--- config.mk ---
export PLATFORM = asap7
export DESIGN_NAME = button_debounce
export DESIGN_NICKNAME = d
export VERILOG_FILES = /design/src/rtl/button_debounce.sv
export SDC_FILE = /design/constraint.sdc
export NUM_CORES = 1
export LEC_CHECK = 0
export BUFFER_PORTS_ARGS = -buffer_cell BUFx4_ASAP7_75t_R
export CAP_MARGIN = 10
export CORE_AREA = 1 1 11.2 11.4
export CORNER = TC
export CTS_CLUSTER_SIZE = 28
export DETAILED_ROUTE_END_ITERATION = 10
export DIE_AREA = 0 0 12.2 12.4
export PLACE_DENSITY = 0.76
export SLEW_MARGIN = 30
export SYNTH_ARGS = -nofsm -noshare
export SYNTH_HDL_FRONTEND = slang
export SYNTH_SLANG_ARGS = --single-unit
export TNS_END_PERCENT = 30
--- constraint.sdc ---
# times in ps, capacitances in fF
create_clock -name clk -period 400 [get_ports clk]
set_clock_uncertainty 5 [all_clocks]
set_input_delay 20 -clock clk [delete_from_list [all_inputs] [get_ports clk]]
set_output_delay 20 -clock clk [all_outputs]
set_load 1 [all_outputs]
--- src/rtl/button_debounce.sv ---
// ----------------------------------------------------------------------------
// button_debounce
//
// Conditioning stage for a raw active-low pushbutton. The button is brought
// into the clk domain through a two-flop synchroniser, debounced by requiring
// DEBOUNCE_CYCLES consecutive stable samples, and each accepted press is then
// classified as short or long (held for LONG_CYCLES).
//
// Ports
//   clk           : system clock, all logic on posedge
//   rst           : asynchronous active-low reset
//   btn_n         : raw pushbutton, 0 = pressed, asynchronous and bouncy
//   btn_level     : debounced level, 1 = pressed
//   press_pulse   : one-cycle pulse on confirmed press
//   release_pulse : one-cycle pulse on confirmed release
//   long_pulse    : one-cycle pulse when the hold reaches LONG_CYCLES
//   toggle_state  : flips on each short press at release, cleared by a long
//                   press
// ----------------------------------------------------------------------------
module button_debounce #(
    parameter int DEBOUNCE_CYCLES = 20000,
    parameter int LONG_CYCLES     = 4000000,
    parameter int CNT_W           = 32
) (
    input  logic clk,
    input  logic rst,
    input  logic btn_n,
    output logic btn_level,
    output logic press_pulse,
    output logic release_pulse,
    output logic long_pulse,
    output logic toggle_state
);

    typedef enum logic [1:0] {
        ST_IDLE         = 2'd0,
        ST_PRESS_WAIT   = 2'd1,
        ST_PRESSED      = 2'd2,
        ST_RELEASE_WAIT = 2'd3
    } state_t;

    localparam logic [CNT_W-1:0] DEB_LAST  = CNT_W'(DEBOUNCE_CYCLES - 1);
    localparam logic [CNT_W-1:0] LONG_LAST = CNT_W'(LONG_CYCLES - 1);
    localparam logic [CNT_W-1:0] CNT_ZERO  = {CNT_W{1'b0}};
    localparam logic [CNT_W-1:0] CNT_ONE   = {{(CNT_W-1){1'b0}}, 1'b1};

    logic             r_sync1;
    logic             r_sync2;
    logic             w_s;

    state_t           r_state;
    state_t           w_state_nxt;
    logic [CNT_W-1:0] r_dcnt;
    logic [CNT_W-1:0] w_dcnt_nxt;
    logic [CNT_W-1:0] r_hcnt;
    logic [CNT_W-1:0] w_hcnt_nxt;
    logic             r_long_seen;
    logic             w_long_seen_nxt;
    logic             r_btn_level;
    logic             w_btn_level_nxt;
    logic             r_press_pulse;
    logic             w_press_pulse_nxt;
    logic             r_release_pulse;
    logic             w_release_pulse_nxt;
    logic             r_long_pulse;
    logic             w_long_pulse_nxt;
    logic             r_toggle_state;
    logic             w_toggle_state_nxt;

    // Two-flop synchroniser; idles at 1 (button released).
    always_ff @(posedge clk or negedge rst) begin
        if (!rst) begin
            r_sync1 <= 1'b1;
            r_sync2 <= 1'b1;
        end else begin
            r_sync1 <= btn_n;
            r_sync2 <= r_sync1;
        end
    end

    assign w_s = r_sync2;

    // FSM state, counters and registered outputs.
    always_ff @(posedge clk or negedge rst) begin
        if (!rst) begin
            r_state         <= ST_IDLE;
            r_dcnt          <= CNT_ZERO;
            r_hcnt          <= CNT_ZERO;
            r_long_seen     <= 1'b0;
            r_btn_level     <= 1'b0;
            r_press_pulse   <= 1'b0;
            r_release_pulse <= 1'b0;
            r_long_pulse    <= 1'b0;
            r_toggle_state  <= 1'b0;
        end else begin
            r_state         <= w_state_nxt;
            r_dcnt          <= w_dcnt_nxt;
            r_hcnt          <= w_hcnt_nxt;
            r_long_seen     <= w_long_seen_nxt;
            r_btn_level     <= w_btn_level_nxt;
            r_press_pulse   <= w_press_pulse_nxt;
            r_release_pulse <= w_release_pulse_nxt;
            r_long_pulse    <= w_long_pulse_nxt;
            r_toggle_state  <= w_toggle_state_nxt;
        end
    end

    // Next-state and next-output logic; pulses default low every cycle.
    always_comb begin
        w_state_nxt         = r_state;
        w_dcnt_nxt          = r_dcnt;
        w_hcnt_nxt          = r_hcnt;
        w_long_seen_nxt     = r_long_seen;
        w_btn_level_nxt     = r_btn_level;
        w_press_pulse_nxt   = 1'b0;
        w_release_pulse_nxt = 1'b0;
        w_long_pulse_nxt    = 1'b0;
        w_toggle_state_nxt  = r_toggle_state;

        case (r_state)
            ST_IDLE: begin
                // The sample that triggers the transition is itself the first
                // stable sample, so the count starts at one. This makes the
                // press confirm DEBOUNCE_CYCLES samples after s first goes low.
                if (!w_s) begin
                    w_state_nxt = ST_PRESS_WAIT;
                    w_dcnt_nxt  = CNT_ONE;
                end else begin
                    w_dcnt_nxt  = CNT_ZERO;
                end
            end

            ST_PRESS_WAIT: begin
                if (w_s) begin
                    w_state_nxt = ST_IDLE;
                    w_dcnt_nxt  = CNT_ZERO;
                end else if (r_dcnt == DEB_LAST) begin
                    w_state_nxt       = ST_PRESSED;
                    w_btn_level_nxt   = 1'b1;
                    w_press_pulse_nxt = 1'b1;
                    w_hcnt_nxt        = CNT_ZERO;
                    w_long_seen_nxt   = 1'b0;
                end else begin
                    w_dcnt_nxt = r_dcnt + CNT_ONE;
                end
            end

            ST_PRESSED: begin
                if (w_s) begin
                    // Same first-sample counting as on the press side keeps
                    // release latency symmetric. hcnt is left frozen.
                    w_state_nxt = ST_RELEASE_WAIT;
                    w_dcnt_nxt  = CNT_ONE;
                end else if ((r_hcnt == LONG_LAST) && !r_long_seen) begin
                    w_long_pulse_nxt   = 1'b1;
                    w_long_seen_nxt    = 1'b1;
                    w_toggle_state_nxt = 1'b0;
                end else if (r_hcnt < LONG_LAST) begin
                    w_hcnt_nxt = r_hcnt + CNT_ONE;
                end else begin
                    w_hcnt_nxt = r_hcnt;
                end
            end

            ST_RELEASE_WAIT: begin
                if (!w_s) begin
                    w_state_nxt = ST_PRESSED;
                end else if (r_dcnt == DEB_LAST) begin
                    w_state_nxt         = ST_IDLE;
                    w_btn_level_nxt     = 1'b0;
                    w_release_pulse_nxt = 1'b1;
                    if (!r_long_seen) begin
                        w_toggle_state_nxt = ~r_toggle_state;
                    end else begin
                        w_toggle_state_nxt = r_toggle_state;
                    end
                end else begin
                    w_dcnt_nxt = r_dcnt + CNT_ONE;
                end
            end

            default: begin
                w_state_nxt = ST_IDLE;
                w_dcnt_nxt  = CNT_ZERO;
            end
        endcase
    end

    assign btn_level     = r_btn_level;
    assign press_pulse   = r_press_pulse;
    assign release_pulse = r_release_pulse;
    assign long_pulse    = r_long_pulse;
    assign toggle_state  = r_toggle_state;

endmodule

Word-level counts from Yosys, hierarchy flattened
Index checks and enable logic that the tools add are counted.
- equal/unequal tests: 18
- add/sub/neg operators: 2
- muxes and demuxes: 42
- reduce and logical (&&, ||, !) cells: 12
- $lt $le $gt $ge: 1
- bitwise logic cells: 1
- operator list (cell ; count):
    $mux 32 ; 9
    $pmux 32 s4 ; 1
    $add 32x1->32 const B ; 2
    $pmux 32 s2 ; 1
    $eq 32x15->1 const B ; 1
    $eq 32x22->1 const B ; 1
    $lt 32x22->1 const B ; 1
    $ne 2x2->1 const B ; 11
    $mux 1 ; 21
    $mux 2 ; 6
    $reduce_and 6->1 ; 2
    $reduce_and 5->1 ; 2
    $pmux 2 s4 ; 1
    $ne 3x3->1 const B ; 2
    $pmux 1 s2 ; 3
    $reduce_bool 2->1 ; 3
    $eq 2x2->1 const B ; 2
    $reduce_and 4->1 ; 1
    $eq 2x1->1 const B ; 1
    $logic_not 2->1 ; 1
    $reduce_and 2->1 ; 1
    $logic_and 1x1->1 ; 1
    $logic_not 1->1 ; 1
    $not 1->1 ; 1
- bits in registers: 74
- word-level logic and storage cells: 87

Logic depth before layout (Yosys ltp)
Gate-level depths: netlist (run 1).
- word-level depth: 5
- gate-level depth with buffers: 8

Least setup slack after synthesis (run 1)
Ideal clock, no wire load.
- path kind: register to register
- from: register r_dcnt[13]
- to: register r_dcnt[31]
- data arrival time: 367.5 ps
- path slack: 9.0 ps
- path buffers: 0
- data required time: 376.5 ps
- clock period less this slack: 391.0 ps
- cell stages (with the launch flop): 8
- setup time: 18.5 ps
- cell sequence: DFFASRHQNx1 > OR5x1 > OR5x1 > OR3x2 > OR4x1 > OR3x1 > XOR2x2 > AND2x4
- longest elaborated chain between the ends: 4
- elaborated cells between the ends (all ways): 6
- classes of those cells: 1 x add/sub; 1 x eq/ne; 4 x mux
- RTL lines (item ; line ; source):
    from (decl) ; 53 ; logic [CNT_W-1:0] r_dcnt;
    from (signal assigned) ; 97 ; r_dcnt <= w_dcnt_nxt;
    $add 32x1->32 / $eq 32x15->1 (equally long branches) ; -- ;
    $mux 32 * ; 137, 168 ;
    $mux 32 (on tied branches) ; 166, 134 ;
    $pmux 32 s4 * ; 120 ; case (r_state)
Every way passes the cells marked *; elsewhere a longest branch is shown, timed or not. The select of a mux whose other input is x is not followed.
A chain may end at the register's enable or synchronous reset.

Worst setup path in the final report (run 1)
- from: register r_hcnt[3]
- to: register r_hcnt[13]
- longest elaborated chain between the ends: 5
- elaborated cells between the ends (all ways): 11
- classes of those cells: 1 x add/sub; 1 x order compare; 3 x eq/ne; 4 x mux; 2 x reduce/logical
- RTL lines (item ; line ; source):
    from (decl) ; 55 ; logic [CNT_W-1:0] r_hcnt;
    from (signal assigned) ; 98 ; r_hcnt <= w_hcnt_nxt;
    $add 32x1->32 ; 159 ; w_hcnt_nxt = r_hcnt + CNT_ONE;
    $mux 32 ; 158 ; end else if (r_hcnt < LONG_LAST) begin
    $mux 32 ; 154 ; end else if ((r_hcnt == LONG_LAST) && !r_long_seen) begin
    $mux 32 ; 149 ; if (w_s) begin
    $pmux 32 s2 ; 120 ;
Several ways; a longest one is shown, not always the timed one. The select of a mux whose other input is x is not followed.

==> results of run 1 <==
sequential cells by signal, summed over array words and instances (netlist names):
| register | flops |
|---|---|
| btn_level | 1 |
| long_pulse | 1 |
| press_pulse | 1 |
| r_dcnt | 32 |
| r_hcnt | 32 |
| r_long_seen | 1 |
| r_state | 2 |
| r_sync1 | 1 |
| r_sync2 | 1 |
| release_pulse | 1 |
| toggle_state | 1 |
Yosys cell counts, types with 2 or more instances:
master and number:
XNOR2x2 11, AOI21x1 8, INVx1 36, AND2x2 22, NAND2x1 20, AND3x1 25, AOI211x1 4, AND5x1 6
NOR2x1 24, OR5x1 7, OAI21x1 12, XOR2x2 6, AO21x1 10, OA211x2 4, AND4x1 18, OR3x1 19
OR2x2 15, OR4x1 16, AO221x1 2, AO21x2 2, DFFASRHQNx1 74, BUFx2 7, MAJx2 2, AO32x1 2
NAND3x1 2, OA21x2 8
layout make-up:
cell class / count / area, um2
tie cells: 74 / 3.24
clock inverters: 4 / 0.306
well taps: 76 / 2.22
clock buffers: 12 / 1.01
repair buffers: 31 / 2.70
inverters: 36 / 1.57
fillers: 547 / 38.7
flip-flops and latches: 74 / 28.1
multi-input cells: 253 / 26.4
routing by layer:
layer  wire length, um  up-vias  GRT usage (%)
M1                   -     1449              -
M2                 337     2153           18.0
M3                 533      219           18.3
M4                  76       18           1.45
M5                  17        0           2.38
M6                   0        0              0
M7                   0        -              0
repair_timing:
| item | 4_1_cts | 5_1_grt |
|---|---|---|
| hold buffers | 7 | 1 |
| hold endpoints to repair | 73 | 1 |
| setup buffers | 0 | 0 |
per-stage QoR:
step	utilization [%]	hold slack, ps	std cells
after floorplan	-	-11.7	446
after global placement	61.1	27.6	536
after detailed placement	61.1	27.6	536
after CTS	62.8	1.13	559
after global routing	62.9	14.0	560
final	62.9	16.6	560
worst max-delay path, cell delays in order (launching register included):
cell,delay (ps)
DFFASRHQNx1,73
OR5x1,61
OR4x1,55
AO221x1,36
AO21x2,47
AND3x1,35
NAND3x1,25
AND3x1,30
cell families after synthesis:
group | after synthesis
DFF | 74
adders and majority gates | 2
AOI/OAI and AO/OA | 55
xor gates and xnor gates | 17
other | 1
and+or+nand+nor | 179
buffers and inverters | 45
worst paths after layout:
kind	from	endpoint	cells after the start
max	r_hcnt[3]	r_hcnt[13]	7
min	rst	r_hcnt[31]	4
max reg2reg	r_hcnt[3]	r_hcnt[13]	7
min reg2reg	r_sync1	r_sync2	1
max in group asynchronous	rst	r_hcnt[9]	5
min in group clk	btn_n	r_sync1	5
power by group through the flow:
stage / sequential (mW) / combinational [mW] / clock [mW]
3_3_place_gp: 0.125 / 0.0179 / 0
4_1_cts: 0.121 / 0.0191 / 0.121
2_1_floorplan: 0.125 / 0.0127 / 0
6_report: 0.121 / 0.0194 / 0.119
3_5_place_dp: 0.125 / 0.0179 / 0
5_1_grt: 0.121 / 0.0209 / 0.128
==> reports/qor.yml, run 1 <==
yosys:
  synthCells: 373
  yosys.area_share.adder_pct: 0.462
  synth-simple-area-share_pct: 29.7
  synth_area_per_cell_um2: 0.152
  synth_comb_area_leader: "simple AND/OR/NAND/NOR gates"
  mappedNetlistArea_um2: 56.8
  ys_warn_count: 1
  synth-xor-area-share_pct: 4.80
  synthFlopType: "DFFASRHQNx1"
  synth_top_area_share_pct: 49.4
  yosys-top-cells-area: "DFFASRHQNx1, AND3x1, NOR2x1"
  synthArstFlopShare_pct: 100
  synth-compound-area-share_pct: 11.5
  yosysUniqueCellTypes: 37
  ys_ff_latch: 74
  synth_area_leader_cell: "DFFASRHQNx1"
  yosysSeqAreaShare_pct: 49.4
sta:
  setup_ws_ps: 13.2
  setup_tns_ps: 0
  grt_setup_unrepaired: "false"
  finalSetupViolCount: 0
  worst_pin_slew_ps: 142
  fmax_mhz: 2590
  timing.final.crit_period_ps: 387
  fin_crit_sh_pct: 96.7
  timing.slew.headroom_pct: 55.5
  hold_viol: 0
  report.final.slew_viol_count: 0
placed_design:
  hpwl_um: 694
  gp_congestion: 0.533
  place_worst_setup_slack_ps: 22.0
  portBuffers: 7
  place_area_um2: 63.6
setup_path:
  worstPathArrival_ps: 429
  cp-end-kind: "register"
  cp_max_fo: 15
  crit_required_ps: 442
  r2r_slack_ps: 13
  startpoint_type: "register"
  critPathKind: "register to register"
floorplan:
  core-area_um2: 104
  die_area_um2: 151
  row_count: 38
  die_w_um: 12.2
  start_util_pct: 54.5
  io_pins: 8
  die_h_um: 12.4
power:
  seq_power_share_pct: 46.7
  clkPwrFrac_pct: 45.8
  p_switching_mw: 0.0922
  switching_share_pct: 35.6
  share_comb_of_total_power_pct: 7.5
  p_leak_nw: 47.5
  p_int_mw: 0.167
  ir_drop_uv: 1530
  p_per_area_mw_per_mm2: 3950
  finalPower_mw: 0.259
finish:
  finalInstanceArea_um2: 65.5
  antenna_cells: 0
  syn2layout_area_growth_pct: 15.3
  mostFrequentLayoutCells: "DFFASRHQNx1, TIEHIx1, INVx1"
  final_nets: 482
  drive_above_1_share_pct: 25.4
global_route:
  grt_pass1_vias: 3545
  grtUsageTotal_pct: 8.23
  grt_pass1_wl_um: 1620
  grt_max_degree: 53
  grt_remaining_overflow: 0
clock_network:
  ctsResizeCount: 0
  cts_root_buf: "BUFx2"
  clock_latency_ps: 65
  htree_levels: 3
  cts_tree: "done"
  cts_buffers: 9
  path_clk_slew_ps: 38
  cts_sinks: 74
  clockBufferDepth: 2
job:
  maxCapViolCount: 0
routing:
  post-route-drc-count: 0
  wl_per_cell_um: 1.72
  ant_nets: 0
  drt_wl_total_um: 965
  vias: 3839
  first_pass_iters: 3
  drt-initial-drc-count: 108
  vias_per_cell: 6.86
min_path:
  hp-class: "input pin to asynchronous set/reset pin"
outcome:
  status: "finished, final reports clean"
No activity file was read; power rests on OpenSTA's default activity.
==> run 2, diff against run 1 <==
--- a/config.mk
+++ b/config.mk
@@ -9,11 +9,10 @@
 export CAP_MARGIN = 10
 export CORE_AREA = 1 1 11.2 11.4
 export CORNER = TC
-export CTS_CLUSTER_SIZE = 28
+export CTS_CLUSTER_SIZE = 25
 export DETAILED_ROUTE_END_ITERATION = 10
 export DIE_AREA = 0 0 12.2 12.4
-export PLACE_DENSITY = 0.76
-export SLEW_MARGIN = 30
+export PLACE_DENSITY = 0.85
 export SYNTH_ARGS = -nofsm -noshare
 export SYNTH_HDL_FRONTEND = slang
 export SYNTH_SLANG_ARGS = --single-unit
==> reports/qor.yml, run 2 (same netlist as run 1, synthesis figures left out) <==
global_route:
  grt_remaining_overflow: 0
  grtUsageTotal_pct: 8.07
  grt_pass1_wl_um: 1610
  grt_max_degree: 62
  grt_pass1_vias: 3471
sta:
  fmax_mhz: 2610
  timing.final.crit_period_ps: 383
  whs_ps: -4.46
  report.final.slew_viol_count: 0
  finalSetupViolCount: 0
  fin_crit_sh_pct: 95.7
  timing.slew.headroom_pct: 36.9
  hold_viol: 6
  worst_pin_slew_ps: 202
  grt_setup_unrepaired: "false"
  setup_tns_ps: 0
floorplan:
  row_count: 38
  die_w_um: 12.2
  core-area_um2: 104
  die_area_um2: 151
  io_pins: 8
  start_util_pct: 54.5
  die_h_um: 12.4
placed_design:
  portBuffers: 7
  placed_cells: 535
  hpwl_um: 694
  gp_congestion: 0.542
finish:
  antenna_cells: 0
  final_nets: 480
  reg.largest.list: "r_dcnt: 32 flops, r_hcnt: 32 flops, r_state: 2 flops"
  stdcell_count: 558
  multi_input_area_um2: 26.4
  fill_cells: 492
  mostFrequentLayoutCells: "DFFASRHQNx1, TIEHIx1, INVx1"
  syn2layout_area_growth_pct: 15.4
  seqCellArea_um2: 28.1
  drive_above_1_share_pct: 25.1
power:
  p_leak_nw: 47.6
  ir_drop_uv: 1980
  p_per_area_mw_per_mm2: 4150
  finalPower_mw: 0.272
clock_network:
  ctsResizeCount: 0
  cts_sinks: 74
  clockBufferDepth: 2
  cts_setup_buffers: 0
  clock_latency_ps: 65
  cts_tree: "done"
  htree_levels: 3
  path_clk_slew_ps: 36
  cts_buffers: 9
  cts_root_buf: "BUFx2"
setup_path:
  worstReg2RegEnd: "r_dcnt[31]"
  crit_required_ps: 443
  cp_max_fo: 5
  startpoint_type: "register"
  r2r_start: "r_dcnt[15]"
  rr_worst_depth: 7
  r2r_slack_ps: 17
  worstPathArrival_ps: 426
  cp-end-kind: "register"
  critPathKind: "register to register"
routing:
  first_pass_iters: 3
  post-route-drc-count: 0
  drt-initial-drc-count: 56
  ant_nets: 0
  routed-wl-m3_um: 537
  vias_per_cell: 6.93
  drt_wl_total_um: 973
  wl_per_cell_um: 1.74
  wl_m2_um: 342
  vias: 3867
  dr_wl_m4_um: 78
outcome:
  status: "complete, but fails checks"
  violations: "hold timing"
min_path:
  hp-class: "input pin to asynchronous set/reset pin"
job:
  maxCapViolCount: 0
[run 2: worst max path at each step]
stage	to	slack, ps	depth (start not counted)	start
4_1_cts	r_dcnt[31]	19	7	r_dcnt[15]
6_report	r_dcnt[31]	17	7	r_dcnt[15]
3_3_place_gp	r_dcnt[31]	30	7	r_dcnt[15]
2_1_floorplan	r_dcnt[31]	9	7	r_dcnt[13]
3_5_place_dp	r_hcnt[16]	27	7	r_dcnt[15]
5_1_grt	r_hcnt[18]	9	7	r_hcnt[3]
[run 2: area by class of cell]
cell class,instances,area share (%)
Tie cell,74,4.94
Sequential cell,74,42.8
Timing Repair Buffer,29,3.87
Tap cell,76,3.38
Clock inverter,3,0.378
Clock buffer,13,1.96
Inverter,36,2.40
Multi-Input combinational cell,253,40.3
[run 2: what timing repair did]
action | CTS | global route
endpoints found under the hold margin | 73 | 0
setup endpoints to repair | 0 | 0
hold buffers | 7 | 0
[run 2: worst max-delay path: stages (launching register included)]
cell and delay, ps:
DFFASRHQNx1 79, OR5x1 54, OR5x1 50, OR3x2 38, OR4x1 48, OR3x1 38
XOR2x2 37, AND2x4 18
[run 2: metal layers]
metal | global-route usage (%) | up-vias | part of all wire (%)
M1 | - | 1445 | -
M2 | 17.8 | 2184 | 35
M3 | 18.0 | 216 | 55
M4 | 1.79 | 22 | 8.0
M5 | 1.69 | 0 | 1.5
M6 | 0 | 0 | 0
M7 | 0 | - | 0
[run 2: per-stage QoR]
step	worst slack, ps	instance area [um2]	utilization (%)
after global placement	29.6	63.5	61.0
final	17.3	65.6	62.9
after CTS	19.3	65.6	62.9
after floorplan	8.98	60.0	-
after global routing	8.91	65.6	62.9
after detailed placement	26.7	63.5	61.0
[run 2: power breakdown]
part	total [mW]	switching [mW]	internal, mW
combinational	0.0194	0.0148	0.00460
clock	0.132	0.0765	0.0554
sequential	0.121	0.000932	0.120
==> run 3, diff against run 2 <==
--- a/config.mk
+++ b/config.mk
@@ -9,6 +9,7 @@
 export CAP_MARGIN = 10
 export CORE_AREA = 1 1 11.2 11.4
 export CORNER = TC
+export CTS_BUF_LIST = BUFx16f_ASAP7_75t_R
 export CTS_CLUSTER_SIZE = 25
 export DETAILED_ROUTE_END_ITERATION = 10
 export DIE_AREA = 0 0 12.2 12.4
==> reports/qor.yml, run 3 (same netlist as run 1, synthesis figures left out) <==
outcome:
  status: "finished, final reports clean"
routing:
  dr_wl_m4_um: 78
  drt-initial-drc-count: 66
  routed-wl-m3_um: 531
  vias_per_cell: 6.88
  post-route-drc-count: 0
  wl_per_cell_um: 1.75
  first_pass_iters: 4
  ant_nets: 0
  wl_m2_um: 349
  drt_wl_total_um: 970
  vias: 3814
sta:
  grt_setup_unrepaired: "false"
  report.final.slew_viol_count: 0
  finalSetupViolCount: 0
  setup_tns_ps: 0
  fin_crit_sh_pct: 95.0
  setup_ws_ps: 19.9
  hold_viol: 0
  timing.slew.headroom_pct: 31.0
  fmax_mhz: 2630
  worst_pin_slew_ps: 221
  timing.final.crit_period_ps: 380
finish:
  seqCellArea_um2: 28.1
  antenna_cells: 0
  final_nets: 476
  syn2layout_area_growth_pct: 18.1
  fill_cells: 466
  drive_above_1_share_pct: 24.3
  multi_input_area_um2: 26.4
  mostFrequentLayoutCells: "DFFASRHQNx1, TIEHIx1, INVx1"
  finalInstanceArea_um2: 67.1
  reg.largest.list: "r_dcnt: 32 flops, r_hcnt: 32 flops, r_state: 2 flops"
clock_network:
  cts_setup_buffers: 0
  cts_root_buf: "BUFx16f"
  clockBufferDepth: 2
  cts_buffers: 9
  cts_sinks: 74
  path_clk_slew_ps: 11
  cts_tree: "done"
  clock_latency_ps: 48
  htree_levels: 3
min_path:
  hp-class: "input pin to asynchronous set/reset pin"
global_route:
  grt_max_degree: 75
  grt_pass1_wl_um: 1600
  grtUsageTotal_pct: 8.06
  grt_pass1_vias: 3436
  grt_remaining_overflow: 0
setup_path:
  r2r_slack_ps: 20
  cp.depth: 7
  crit_top_cell: "OR5x1"
  cp-end-kind: "register"
  cp_top_family: "simple AND/OR/NAND/NOR gates"
  critPathKind: "register to register"
  rr_worst_depth: 7
  crit_required_ps: 423
  cpPeakStageDelay_ps: 72
  cp_max_fo: 5
  startpoint_type: "register"
  cp_slowest_cell: "DFFASRHQNx1"
  cp_num_buf_inv: 0
  worstPathArrival_ps: 403
  r2r_start: "r_dcnt[15]"
  worstReg2RegEnd: "r_dcnt[31]"
  worstPathCellList: "OR5x1 -> OR5x1 -> OR3x2 -> OR4x1 -> OR3x1 -> XOR2x2 -> AND2x4"
power:
  p_per_area_mw_per_mm2: 5910
  ir_drop_uv: 4170
  p_leak_nw: 50.7
job:
  maxCapViolCount: 0
floorplan:
  die_w_um: 12.2
  io_pins: 8
  die_h_um: 12.4
  core-area_um2: 104
  die_area_um2: 151
  row_count: 38
  start_util_pct: 54.5
placed_design:
  hpwl_um: 694
  place_area_um2: 63.5
  portBuffers: 7
  place_worst_setup_slack_ps: 26.7
  gp_congestion: 0.542
==> run 3: layout make-up <==
| type | count | area share (%) |
|---|---|---|
| Clock inverter | 7 | 0.695 |
| Multi-Input combinational cell | 253 | 39.4 |
| Inverter | 36 | 2.35 |
| Sequential cell | 74 | 41.8 |
| Clock buffer | 9 | 4.30 |
| Tap cell | 76 | 3.30 |
| Timing Repair Buffer | 25 | 3.35 |
| Tie cell | 74 | 4.82 |
==> run 3: through the flow <==
stage / std cells / util (%) / hold slack [ps] / total power [mW]
2_1_floorplan: 446 / - / -11.7 / 0.138
3_3_place_gp: 535 / 61.0 / 27.6 / 0.143
3_5_place_dp: 535 / 61.0 / 27.6 / 0.143
4_1_cts: 553 / 64.3 / 5.75 / 0.398
5_1_grt: 554 / 64.4 / 10.0 / 0.406
6_report: 554 / 64.4 / 1.67 / 0.396
==> run 3: how the worst max path moves through the flow <==
stage	startpoint	to	slack, ps
2_1_floorplan	r_dcnt[13]	r_dcnt[31]	9
3_3_place_gp	r_dcnt[15]	r_dcnt[31]	30
3_5_place_dp	r_dcnt[15]	r_hcnt[16]	27
4_1_cts	r_dcnt[15]	r_dcnt[31]	23
5_1_grt	r_hcnt[3]	r_hcnt[18]	14
6_report	r_dcnt[15]	r_dcnt[31]	20
==> run 3: per-layer routing <==
layer / GRT usage, % / vias to the layer above / part of all wire (%)
M7: 0 / - / 0
M6: 0 / 0 / 0
M5: 1.19 / 0 / 1.0
M4: 2.21 / 15 / 8.0
M3: 17.7 / 207 / 55
M2: 18.1 / 2155 / 36
M1: - / 1437 / -
==> run 3: repair_timing <==
item,in CTS,in global routing
endpoints found under the hold margin,1,4
resized for setup,0,0
hold buffers,2,1
==> run 3: where the power goes <==
part	internal, mW	total (mW)	switching, mW
logic	0.00410	0.0188	0.0146
clock network	0.159	0.255	0.0952
registers	0.122	0.123	0.000933
total	0.286	0.396	0.111
